$ cat src/rtl/cnn_pkg.sv
// cnn_pkg: shared sizing constants and FSM state type for the CNN 1D stream feeder.
package cnn_pkg;

    localparam int unsigned IMG_LEN   = 7;
    localparam int unsigned K         = 3;
    localparam int unsigned DW        = 4;
    localparam int unsigned RW        = 10;
    localparam int unsigned RD_LAT    = 1;

    localparam int unsigned NUM_WIN   = IMG_LEN - K + 1;
    localparam int unsigned NUM_PAIRS = NUM_WIN * K;
    localparam int unsigned RD_CYC    = RD_LAT + NUM_WIN;

    localparam int unsigned IW  = $clog2(IMG_LEN);
    localparam int unsigned FW  = $clog2(K);
    localparam int unsigned WW  = $clog2(NUM_WIN);
    localparam int unsigned RCW = $clog2(RD_CYC);
    localparam int unsigned AW  = 3;

    typedef enum logic [2:0] {
        IDLE   = 3'd0,
        STREAM = 3'd1,
        GAP    = 3'd2,
        READ   = 3'd3,
        DONE   = 3'd4
    } state_t;

endpackage

$ cat src/rtl/cnn_window_addr_gen.sv
// cnn_window_addr_gen: window/tap counters for the pair stream, window-major, tap-minor.
// The counters point at the next pair to be issued; o_last_pair flags that this pair is the final one.
module cnn_window_addr_gen
    import cnn_pkg::*;
(
    input  logic          clk,
    input  logic          reset,
    input  logic          i_clear,
    input  logic          i_step,
    output logic [IW-1:0] o_img_idx,
    output logic [FW-1:0] o_flt_idx,
    output logic          o_last_pair
);

    logic [WW-1:0] r_win;
    logic [FW-1:0] r_tap;
    logic          w_tap_last;
    logic          w_win_last;

    assign w_tap_last  = (r_tap == FW'(K - 1));
    assign w_win_last  = (r_win == WW'(NUM_WIN - 1));
    assign o_last_pair = w_tap_last && w_win_last;
    assign o_img_idx   = IW'(r_win) + IW'(r_tap);
    assign o_flt_idx   = r_tap;

    // Advance tap, then window; hold on the last pair so indices never pass IMG_LEN-1.
    always_ff @(posedge clk) begin
        if (reset || i_clear) begin
            r_win <= '0;
            r_tap <= '0;
        end else if (i_step && !o_last_pair) begin
            if (w_tap_last) begin
                r_tap <= '0;
                r_win <= r_win + 1'b1;
            end else begin
                r_tap <= r_tap + 1'b1;
            end
        end
    end

endmodule

$ cat src/rtl/cnn_stream_feeder.sv
// cnn_stream_feeder: holds image/filter buffers, streams Image/Filter pairs with Start to the
// CNN layer, then drives ReadEn and captures ConvResult per window.
// Optional macro CNN_FEEDER_SELFCHECK_EN adds a golden MAC that flags mismatching results on chk_err.
module cnn_stream_feeder
    import cnn_pkg::*;
(
    input  logic          clk,
    input  logic          reset,
    input  logic          cfg_we,
    input  logic          cfg_sel,
    input  logic [AW-1:0] cfg_addr,
    input  logic [DW-1:0] cfg_data,
    input  logic          go,
    output logic          busy,
    output logic          done,
    output logic [DW-1:0] Image,
    output logic [DW-1:0] Filter,
    output logic          Start,
    output logic          ReadEn,
    input  logic [RW-1:0] ConvResult,
    output logic          res_valid,
    output logic [AW-1:0] res_idx,
    output logic [RW-1:0] res_data,
    output logic          chk_err
);

    logic [DW-1:0]  r_img [IMG_LEN];
    logic [DW-1:0]  r_flt [K];

    state_t         r_state;
    logic           r_busy;
    logic           r_done;
    logic [DW-1:0]  r_image;
    logic [DW-1:0]  r_filter;
    logic           r_start;
    logic           r_readen;
    logic           r_res_valid;
    logic [AW-1:0]  r_res_idx;
    logic [RW-1:0]  r_res_data;
    logic           r_last_issued;
    logic [RCW-1:0] r_rd_cnt;

    logic [IW-1:0]  w_img_idx;
    logic [FW-1:0]  w_flt_idx;
    logic           w_last_pair;
    logic           w_accept;
    logic           w_step;
    logic           w_clear;
    logic           w_capture;

    assign w_accept  = (r_state == IDLE) && go;
    assign w_step    = w_accept || ((r_state == STREAM) && !r_last_issued);
    assign w_clear   = (r_state == GAP);
    assign w_capture = (r_state == READ) && (r_rd_cnt >= RCW'(RD_LAT));

    cnn_window_addr_gen u_addr_gen (
        .clk         (clk),
        .reset       (reset),
        .i_clear     (w_clear),
        .i_step      (w_step),
        .o_img_idx   (w_img_idx),
        .o_flt_idx   (w_flt_idx),
        .o_last_pair (w_last_pair)
    );

    // Host configuration writes; dropped while a run is in progress or when out of range.
    always_ff @(posedge clk) begin
        if (reset) begin
            for (int unsigned i = 0; i < IMG_LEN; i++) r_img[i] <= '0;
            for (int unsigned i = 0; i < K; i++)       r_flt[i] <= '0;
        end else if (cfg_we && !r_busy) begin
            if (!cfg_sel) begin
                if (32'(cfg_addr) < IMG_LEN) r_img[cfg_addr[IW-1:0]] <= cfg_data;
            end else begin
                if (32'(cfg_addr) < K) r_flt[cfg_addr[FW-1:0]] <= cfg_data;
            end
        end
    end

    // Run sequencer: pair stream, one-cycle gap, readout with capture, done pulse.
    always_ff @(posedge clk) begin
        if (reset) begin
            r_state       <= IDLE;
            r_busy        <= 1'b0;
            r_done        <= 1'b0;
            r_image       <= '0;
            r_filter      <= '0;
            r_start       <= 1'b0;
            r_readen      <= 1'b0;
            r_res_valid   <= 1'b0;
            r_res_idx     <= '0;
            r_res_data    <= '0;
            r_last_issued <= 1'b0;
            r_rd_cnt      <= '0;
        end else begin
            r_done      <= 1'b0;
            r_res_valid <= 1'b0;
            if (w_capture) begin
                r_res_valid <= 1'b1;
                r_res_data  <= ConvResult;
                r_res_idx   <= AW'(r_rd_cnt - RCW'(RD_LAT));
            end
            case (r_state)
                IDLE: begin
                    if (go) begin
                        r_state       <= STREAM;
                        r_busy        <= 1'b1;
                        r_start       <= 1'b1;
                        r_image       <= r_img[w_img_idx];
                        r_filter      <= r_flt[w_flt_idx];
                        r_last_issued <= w_last_pair;
                    end
                end
                STREAM: begin
                    if (r_last_issued) begin
                        r_state  <= GAP;
                        r_start  <= 1'b0;
                        r_image  <= '0;
                        r_filter <= '0;
                    end else begin
                        r_image       <= r_img[w_img_idx];
                        r_filter      <= r_flt[w_flt_idx];
                        r_last_issued <= w_last_pair;
                    end
                end
                GAP: begin
                    r_state  <= READ;
                    r_readen <= 1'b1;
                    r_rd_cnt <= '0;
                end
                READ: begin
                    r_rd_cnt <= r_rd_cnt + 1'b1;
                    if (r_rd_cnt == RCW'(RD_CYC - 1)) begin
                        r_state  <= DONE;
                        r_readen <= 1'b0;
                        r_busy   <= 1'b0;
                        r_done   <= 1'b1;
                    end
                end
                DONE: begin
                    r_state <= IDLE;
                end
                default: begin
                    r_state <= IDLE;
                end
            endcase
        end
    end

`ifdef CNN_FEEDER_SELFCHECK_EN
    logic [RCW-1:0] w_chk_win;
    logic [RW-1:0]  w_golden;
    logic           r_chk_err;

    // Golden MAC for the window being captured this cycle.
    always_comb begin
        w_chk_win = w_capture ? (r_rd_cnt - RCW'(RD_LAT)) : '0;
        w_golden  = '0;
        for (int unsigned t = 0; t < K; t++) begin
            w_golden = w_golden
                     + RW'(r_img[IW'(w_chk_win) + IW'(t)]) * RW'(r_flt[FW'(t)]);
        end
    end

    // Sticky mismatch flag, cleared by reset or an accepted go.
    always_ff @(posedge clk) begin
        if (reset || w_accept) begin
            r_chk_err <= 1'b0;
        end else if (w_capture && (ConvResult != w_golden)) begin
            r_chk_err <= 1'b1;
        end
    end

    assign chk_err = r_chk_err;
`else
    assign chk_err = 1'b0;
`endif

    assign busy      = r_busy;
    assign done      = r_done;
    assign Image     = r_image;
    assign Filter    = r_filter;
    assign Start     = r_start;
    assign ReadEn    = r_readen;
    assign res_valid = r_res_valid;
    assign res_idx   = r_res_idx;
    assign res_data  = r_res_data;

endmodule
$ cat config.mk
export PLATFORM = ihp-sg13g2
export DESIGN_NAME = cnn_stream_feeder
export DESIGN_NICKNAME = d
export VERILOG_FILES = /design/src/rtl/cnn_pkg.sv /design/src/rtl/cnn_window_addr_gen.sv /design/src/rtl/cnn_stream_feeder.sv
export SDC_FILE = /design/constraint.sdc
export NUM_CORES = 1
export LEC_CHECK = 0
export BUFFER_PORTS_ARGS = -buffer_cell sg13g2_buf_2
export CAP_MARGIN = 40
export CORE_MARGIN = 20
export CORE_UTILIZATION = 29
export CTS_BUF_LIST = sg13g2_buf_8
export CTS_CLUSTER_SIZE = 7
export DETAILED_ROUTE_END_ITERATION = 16
export GPL_ROUTABILITY_DRIVEN = 0
export SETUP_SLACK_MARGIN = 0.2
export SYNTH_ARGS = -nofsm -noshare
export SYNTH_HDL_FRONTEND = slang
export SYNTH_HIERARCHICAL = 1
export SYNTH_SLANG_ARGS = --single-unit
$ cat constraint.sdc
create_clock -name clk -period 3.95 [get_ports clk]
set_input_delay 0.395 -clock clk [delete_from_list [all_inputs] [get_ports clk]]
set_output_delay 0.395 -clock clk [all_outputs]
set_load 0.05 [all_outputs]
After elaboration in Yosys (flattened, before gate mapping):

Memories as Yosys holds them, arrays and structs flattened. A register that Yosys moved wholly into a read port is not among the register bits.
Index checks and enable logic that the tools add are counted.

* muxes and demuxes: 43
* add/subtract/negate cells: 5
* bitwise logic cells: 1
* order comparisons: 3
* multipliers: 0
* reduce and logical (&&, ||, !) cells: 24
* equality and inequality tests: 9
* div/mod/pow operators: 0
* shift operators: 0

Operators with widths (count)
* 4-bit 2-to-1 mux: 6
* 1-bit 2-to-1 mux: 21
* 4-bit case mux with 2 select lines: 2
* 3-bit 2-to-1 mux: 4
* 3-bit case mux with 4 select lines: 1
* 3-bit AND reduction: 3
* 2-bit 2-to-1 mux: 4
* 1-bit case mux with 2 select lines: 4
* 4-bit OR reduction: 2
* 3-bit by 1-bit adder with 3-bit output, second input constant: 2
* 3-bit by 2-bit equality test with 1-bit output, second input constant: 2
* 3-bit equality test, second input constant: 2
* 1-bit logical AND: 6
* 3-bit case mux with 2 select lines: 1
* 2-bit AND reduction: 3
* 2-bit nonzero test: 3
* 2-bit inequality test, second input constant: 2
* 3-bit by 2-bit adder with 3-bit output: 1
* 3-bit by 1-bit equality test with 1-bit output, second input constant: 1
* 3-bit by 1-bit greater-or-equal comparator with 1-bit output, second input constant: 1
* 1-bit logical NOT: 3
* 3-bit logical NOT: 1
* 3-bit by 2-bit < comparator with 1-bit output, second input constant: 1
* 3-bit < comparator, second input constant: 1
* 7 further kinds: 8

* word-level logic and storage cells: 101
* bits of input ports: 22
* latch bits: 0
* output and inout bits: 27
* ROM bits: 0
* memories: 2
* bits in writable memories: 40
* flip-flop bits (word level): 38

Memories
* r_img: words 7, width 4, rd ports 1, clocked after Yosys merged registers in 0, wr ports 7, line cnn_stream_feeder.sv:27 `logic [DW-1:0] r_img [IMG_LEN];`
* r_flt: words 3, width 4, rd ports 1, clocked after Yosys merged registers in 1, wr ports 3, line cnn_stream_feeder.sv:28 `logic [DW-1:0] r_flt [K];`

Depth between registers and ports, before layout:

Gate-level depths: netlist (run 1).

* depth after elaboration: 8
* depth in mapped cells: 9
* depth with buffers taken out: 7

Hierarchy:

Netlist (run 1), hierarchy kept.

Modules (own cells, without submodules)
* cnn_stream_feeder: times used 1, area an instance 6691.3 µm², sequential area each 3576.2 µm², cells an instance 356
* cnn_window_addr_gen: times used 1, area an instance 624.2 µm², sequential area each 244.9 µm², cells an instance 41

Worst setup path before layout (run 1):

Ideal clock, no wire load.

* path type: register to register
* from: register u_addr_gen.r_tap[1], in the netlist u_addr_gen/o_flt_idx[1]
* to: register r_image[3], in the netlist Image[3]
* path buffers: 1
* stages on the path, launching flop included: 9
* data required time: 3.832 ns
* slack: 2.596 ns
* arrival time: 1.235 ns
* period minus slack after synthesis: 1.354 ns
* path through: dfrbpq_1 -> nand3_1 -> a21oi_1 -> xnor2_1 -> buf_4 -> nor2b_1 -> a221oi_1 -> nor4_1 -> a21o_1

* cells in the longest elaborated chain, start to end: 4

Ends and longest elaborated chain
* start: declaration: line cnn_window_addr_gen.sv:16 `logic [FW-1:0] r_tap;`
* start signal: assignment: line cnn_window_addr_gen.sv:36 `r_tap <= r_tap + 1'b1;`
* 3-bit by 2-bit adder with 3-bit output (*): line cnn_window_addr_gen.sv:23 `assign o_img_idx = IW'(r_win) + IW'(r_tap);`
* net w_img_idx[2]: line cnn_stream_feeder.sv:43 `logic [IW-1:0] w_img_idx;`
* memory read 7 x 4 bit (*)
* 4-bit 2-to-1 mux (on tied branches): line cnn_stream_feeder.sv:115, cnn_stream_feeder.sv:105
* 4-bit case mux with 2 select lines (*): line cnn_stream_feeder.sv:103 `case (r_state)`
* end signal: assignment: line cnn_stream_feeder.sv:109 `r_image <= r_img[w_img_idx];`
* end signal: assignment: line cnn_stream_feeder.sv:121 `r_image <= r_img[w_img_idx];`
* end: declaration: line cnn_stream_feeder.sv:33 `logic [DW-1:0] r_image;`

Mark *: on every way through the listed nets, which the timed path passes. The rest lies on a longest branch. The select of a mux whose other input is x is not followed.
A chain may end at the register's enable or synchronous reset.

Worst setup path after layout (run 1):

* from: register u_addr_gen.r_tap[1], in the netlist u_addr_gen/o_flt_idx[1]
* to: register r_image[1], in the netlist Image[1]

Same word-level chain as after synthesis.

==> impl_results.md, run 1 <==
- Status: complete, but fails checks
- Failing checks: fanout limit
- Clock tree buffer depth: 2
- Placed insts: 520
- Netlist cell types: 34
- Worst path required time: 4.07 ns
- Worst Hold Class: reg2reg
- Layout cell share with drive strength beyond 1: 0.1354
- Hold Path Depth: 2
- Final hold slack: 0.2958 ns
- Sequential area share after synthesis: 0.5223
- Post-CTS Resized: 0
- # rows: 41
- Startpoint class of the critical path: register
- Area contributors post-synth: dfrbpq_1 (52%), mux2_1 (13%), nor2b_1 (6.1%)
- Cell Area, Synth: 7316 µm²
- Non-filler instance count after layout: 539
- Kind of critical path: reg2reg
- Fin nets: 561
- Initial antenna violation count: 0
- PwrDens: 203.5 nW/µm²
- Final Cycle Share: 0.3839
- Area of the multi-input gates: 3099 µm²
- Sink Count: 78
- Unrepaired setup endpoints after global routing: false
- Initial drt markers: 94
- Mapped Avg Cell Area: 18.43 µm²
- Core box area: 24550 µm²
- Achievable Freq: 659.4 MHz
- Top-level I/O count: 49
- Compound-Gate Fraction of Synth Area: 0.07611
- TritonCTS buffer count: 17
- Htree depth: 4
- Multiplexer area fraction after synthesis: 0.1367
- Cts hold-fix bufs: 0
- LEAKAGE: 1033 nW
- Final antenna-violating net count: 0
- Setup crit end kind: register
- DRT Pass-1 Iters: 4
- Die area: 39530 µm²
- FF-to-FF path depth: 8
- Largest family of logic cells by synthesized area: simple AND/OR/NAND/NOR gates
- Area leader, netlist: dfrbpq_1
- DR vias: 2996
- Worst path max stage delay: 0.27 ns
- I/O Buffers: 47
- Post-detail-place hpwl: 10000 µm
- Worst-margin pin slew: 0.3746 ns
- Cells after Synth: 397
- Worst VDD drop: 2.086 mV
- Top FF cell, synth: dfrbpq_1
- WL/cell: 23.37 µm
- Total track usage: 0.04484
- Most frequent cells in the layout: dfrbpq_1 (78), tiehi (78), mux2_1 (54)
- DRC violations left: 0
- Root buf cell: buf_8
- Final Setup Violations: 0
- WP data arrival: 1.64 ns
- Max Cap Viol: 0
- Setup Buffers After CTS: 0
- CP max-delay cell: dfrbpq_1
- CTS tree: done
- Clock Skew: 0.009892 ns
- # fillers: 1576
- #FFs+latches synth: 78
- Register area: 3821 µm²
- Synthesized-area fraction occupied by and/or/nand/nor cells: 0.2009
- Clock slew seen by the registers of the worst setup and hold paths: 0.03 ns
- Largest net degree at the start of global routing: 17
- First-pass GRT wire length: 19700 µm
- Headroom to the max-slew limit: 0.8506
- Final setup TNS: 0 ns
- Post-DR vias/cell: 5.558
- Synth top area share: 0.5223
- Ant diodes: 0
- Initial core utilization: 0.2980
- Max Fanout on Critical Path: 8
- WL final: 12600 µm
- Final Hold Vio Count: 0
- YS warnings: 6
- Slew Viols, Final: 0
- Well Taps: 0
- Post-synthesis xor/xnor area fraction: 0.009921
- Area delta synth->final: 17.36%
- Final Critical Period: 1.516 ns
- Max-fanout violation count: 1
- Clk Latency, worst-skew pair: 0.23 ns
- CP cell instances: nand3_1 > a21oi_1 > xnor2_1 > buf_1 > mux2_1 > nor3_1 > nor4_1 > a21o_1
- Vias in the first global route: 3112
- Grt ovf: 0
- Die X: 198.8 µm
- Die H: 198.8 µm
worst paths after layout:
path	startpoint	endpoint	slack (ns)
max	u_addr_gen/o_flt_idx[1]	Image[1]	2.43
min	res_data[9]	res_data[9]	0.30
max reg2reg	u_addr_gen/o_flt_idx[1]	Image[1]	2.43
min reg2reg	res_data[9]	res_data[9]	0.30
power breakdown:
group | total, mW | switching (mW) | internal [mW]
clock | 0.514 | 0.200 | 0.314
sequential | 1.10 | 0.0100 | 1.09
combinational | 0.129 | 0.0786 | 0.0504
worst max-delay path: cells and delay by family (launching register included):
family | cells | cell delay (ns)
xor+xnor | 1 | 0.13
buf+inv | 1 | 0.25
simple gates | 3 | 0.30
mux | 1 | 0.22
flops | 1 | 0.27
compound gates | 2 | 0.24
cell families after synthesis:
group / count (synthesis)
buf+inv: 39
compound gates: 54
other cells: 3
xor+xnor: 5
mux: 55
flops: 78
simple gates: 163
sequential cells by signal (all words and copies together), names as in the netlist, 2 cells and up:
register and cells:
r_img 28, r_flt 12, res_data 10, Filter 4
Image 4, r_rd_cnt 3, r_state 3, res_idx 3
u_addr_gen/r_win 3, u_addr_gen/o_flt_idx 2
final cells by class:
type | count | share of cell area
clock buffer | 17 | 0.04670
clock inverter | 2 | 0.001268
inverter | 16 | 0.01014
multi-input combinational | 277 | 0.3609
sequential | 78 | 0.4451
tie | 79 | 0.06678
timing repair buffer | 70 | 0.06910
per-layer routing:
layer | wire [µm] | vias to the layer above | GRT usage
Metal5 | 0 | - | 0
Metal3 | 5641 | 57 | 0.07050
Metal2 | 6672 | 1320 | 0.1135
Metal4 | 285 | 0 | 0.0002263
Metal1 | - | 1619 | -
synthesized netlist by cell type, types with 5 or more instances:
| cell type | n |
|---|---|
| nand3_1 | 6 |
| o21ai_1 | 8 |
| mux2_1 | 54 |
| or2_1 | 6 |
| buf_1 | 12 |
| buf_4 | 5 |
| nand2_1 | 35 |
| nand2b_1 | 12 |
| dfrbpq_1 | 78 |
| a21oi_1 | 28 |
| nand3b_1 | 5 |
| a22oi_1 | 6 |
| a21o_1 | 5 |
| inv_1 | 16 |
| nor2_1 | 17 |
| buf_8 | 5 |
| a221oi_1 | 7 |
| nor3_1 | 9 |
| nand4_1 | 6 |
| nor2b_1 | 49 |
stage by stage:
stage	power [mW]	setup WS [ns]	util	area, µm²
2_1_floorplan	1.213	2.596	-	7867
3_3_place_gp	1.239	2.444	0.3330	8174
3_5_place_dp	1.242	2.391	0.3330	8174
4_1_cts	1.763	2.425	0.3497	8586
5_1_grt	1.807	2.323	0.3497	8586
6_report	1.747	2.434	0.3497	8586
(Power assumes the default switching activity.)
==> run 2: changes to the inputs <==
clock period = 1.5 ns   (was 3.95 ns; I/O delays follow)
==> impl_results.md, run 2 (same netlist as run 1, synthesis figures left out) <==
- DRT Pass-1 Iters: 4
- Max Fanout on Critical Path: 6
- Final Cycle Share: 0.9054
- Initial antenna violation count: 0
- Metal4 routed wirelength: 496 µm
- Well Taps: 0
- Fin nets: 583
- Area delta synth->final: 22.05%
- Utilization after layout: 0.3637
- Gr busiest metal: Metal2
- Final Cell Area: 8929 µm²
- Kind of critical path: reg2reg
- Failing checks: fanout limit
- Max Cap Viol: 0
- Final hold slack: 0.09144 ns
- # rows: 41
- Root buf cell: buf_8
- I/O Buffers: 47
- Slew Viols, Final: 0
- Core box area: 24550 µm²
- PwrDens: 530.8 nW/µm²
- Total power: 4.740 mW
- LEAKAGE: 1010 nW
- Ant diodes: 0
- Global Route Metal4 Usage: 0.004186
- Unrepaired setup endpoints after global routing: true
- Worst-margin pin slew: 0.3653 ns
- Total track usage: 0.04808
- Final Setup Violations: 0
- Routed length on Metal2: 7354 µm
- WL final: 13660 µm
- Clock Skew: 0.005422 ns
- Layout cell share with drive strength beyond 1: 0.1690
- Grt ovf: 0
- Sink Count: 78
- DR vias: 3136
- TritonCTS buffer count: 17
- CTS tree: done
- DR WL Metal3: 5807 µm
- Top-level I/O count: 49
- Final antenna-violating net count: 0
- Largest net degree at the start of global routing: 17
- Final Hold Vio Count: 0
- Max-fanout violation count: 1
- Initial core utilization: 0.2980
- Pre-CTS setup slack: -0.005183 ns
- Clock tree buffer depth: 2
- Final setup margin: 0.1419 ns
- Clk Latency, worst-skew pair: 0.23 ns
- Htree depth: 4
- GR Layer Usage Metal2: 0.1182
- Die area: 39530 µm²
- Achievable Freq: 736.3 MHz
- Startpoint class of the critical path: register
- Worst Hold Class: in2reg
- Die H: 198.8 µm
- Post-DR vias/cell: 5.463
- Setup crit end kind: register
- Final Critical Period: 1.358 ns
- Most frequent cells in the layout: tiehi (78), dfrbpq_1 (75), mux2_1 (54), buf_2 (54), nor2b_1 (48)
- Max reg flops: 28
- WL/cell: 23.80 µm
- Post-detail-place hpwl: 10570 µm
- Headroom to the max-slew limit: 0.8543
- Most common cell after layout, fill and taps aside: tiehi
- Initial drt markers: 156
- Clock slew seen by the registers of the worst setup and hold paths: 0.03 ns
- GR Metal3 Demand/Resource: 0.07523
- Placed cell areas: 8214 µm²
- First-pass GRT wire length: 21440 µm
- WP data arrival: 1.47 ns
- Top reg by flops: r_img
- Die X: 198.8 µm
- # fillers: 1582
- DRC violations left: 0
- Status: complete, but fails checks
- Worst path required time: 1.62 ns
- Worst VDD drop: 7.344 mV
- Vias in the first global route: 3311
[run 2: cell types whose count changed in the layout (fill, tap and decap cells not counted), sizes merged]
cell	previous run	this run
buf	87	109
inv	18	31
[run 2: layout make-up]
type,count,area [µm²],share of cell area
sequential,78,3827,0.4286
multi-input combinational,277,3166,0.3546
inverter,16,90.72,0.01016
timing repair buffer,92,789.3,0.08840
tie,79,573.4,0.06421
clock inverter,15,81.65,0.009144
clock buffer,17,401.0,0.04491
[run 2: metrics by stage]
| stage | cells | TNS [ns] |
|---|---|---|
| 3_3_place_gp | 525 | 0 |
| 3_5_place_dp | 525 | -0.005183 |
| 4_1_cts | 562 | 0 |
| 6_report | 574 | 0 |
| 2_1_floorplan | 473 | 0 |
| 5_1_grt | 574 | 0 |
[run 2: metal layers]
metal   share of wire  vias up
Metal2           0.54     1383
Metal5              0        -
Metal4          0.036        2
Metal3           0.43       72
Metal1              -     1679
[run 2: what timing repair did]
action / in CTS / in global routing
hold buffers: 0 / 0
setup buffers: 5 / 12
gates resized for setup: 8 / 12
pin swaps: 4 / 8
setup endpoints to repair: 4 / 14
[run 2: path summary, 6_finish.rpt]
kind                       start           to  slack [ns]  depth (start not counted)
max          u_addr_gen/r_win[0]     Image[0]        0.14                          8
min                ConvResult[0]  res_data[0]        0.09                          3
max reg2reg  u_addr_gen/r_win[0]     Image[0]        0.14                          8
min reg2reg          res_data[2]  res_data[2]        0.30                          2
[run 2: where the power goes]
| group | total (mW) | internal (mW) | switching, mW |
|---|---|---|---|
| combinational | 0.395 | 0.161 | 0.233 |
| sequential | 2.90 | 2.88 | 0.0230 |
| clock | 1.44 | 0.855 | 0.587 |
| total | 4.74 | 3.90 | 0.843 |
[run 2: worst max-delay path, stage by stage (launching register included)]
cell and delay (ns):
dfrbpq_2 0.20, buf_1 0.09, buf_1 0.08, xor2_1 0.15, buf_8 0.12, mux2_1 0.16
a221oi_1 0.22, nor4_2 0.09, a21o_1 0.12
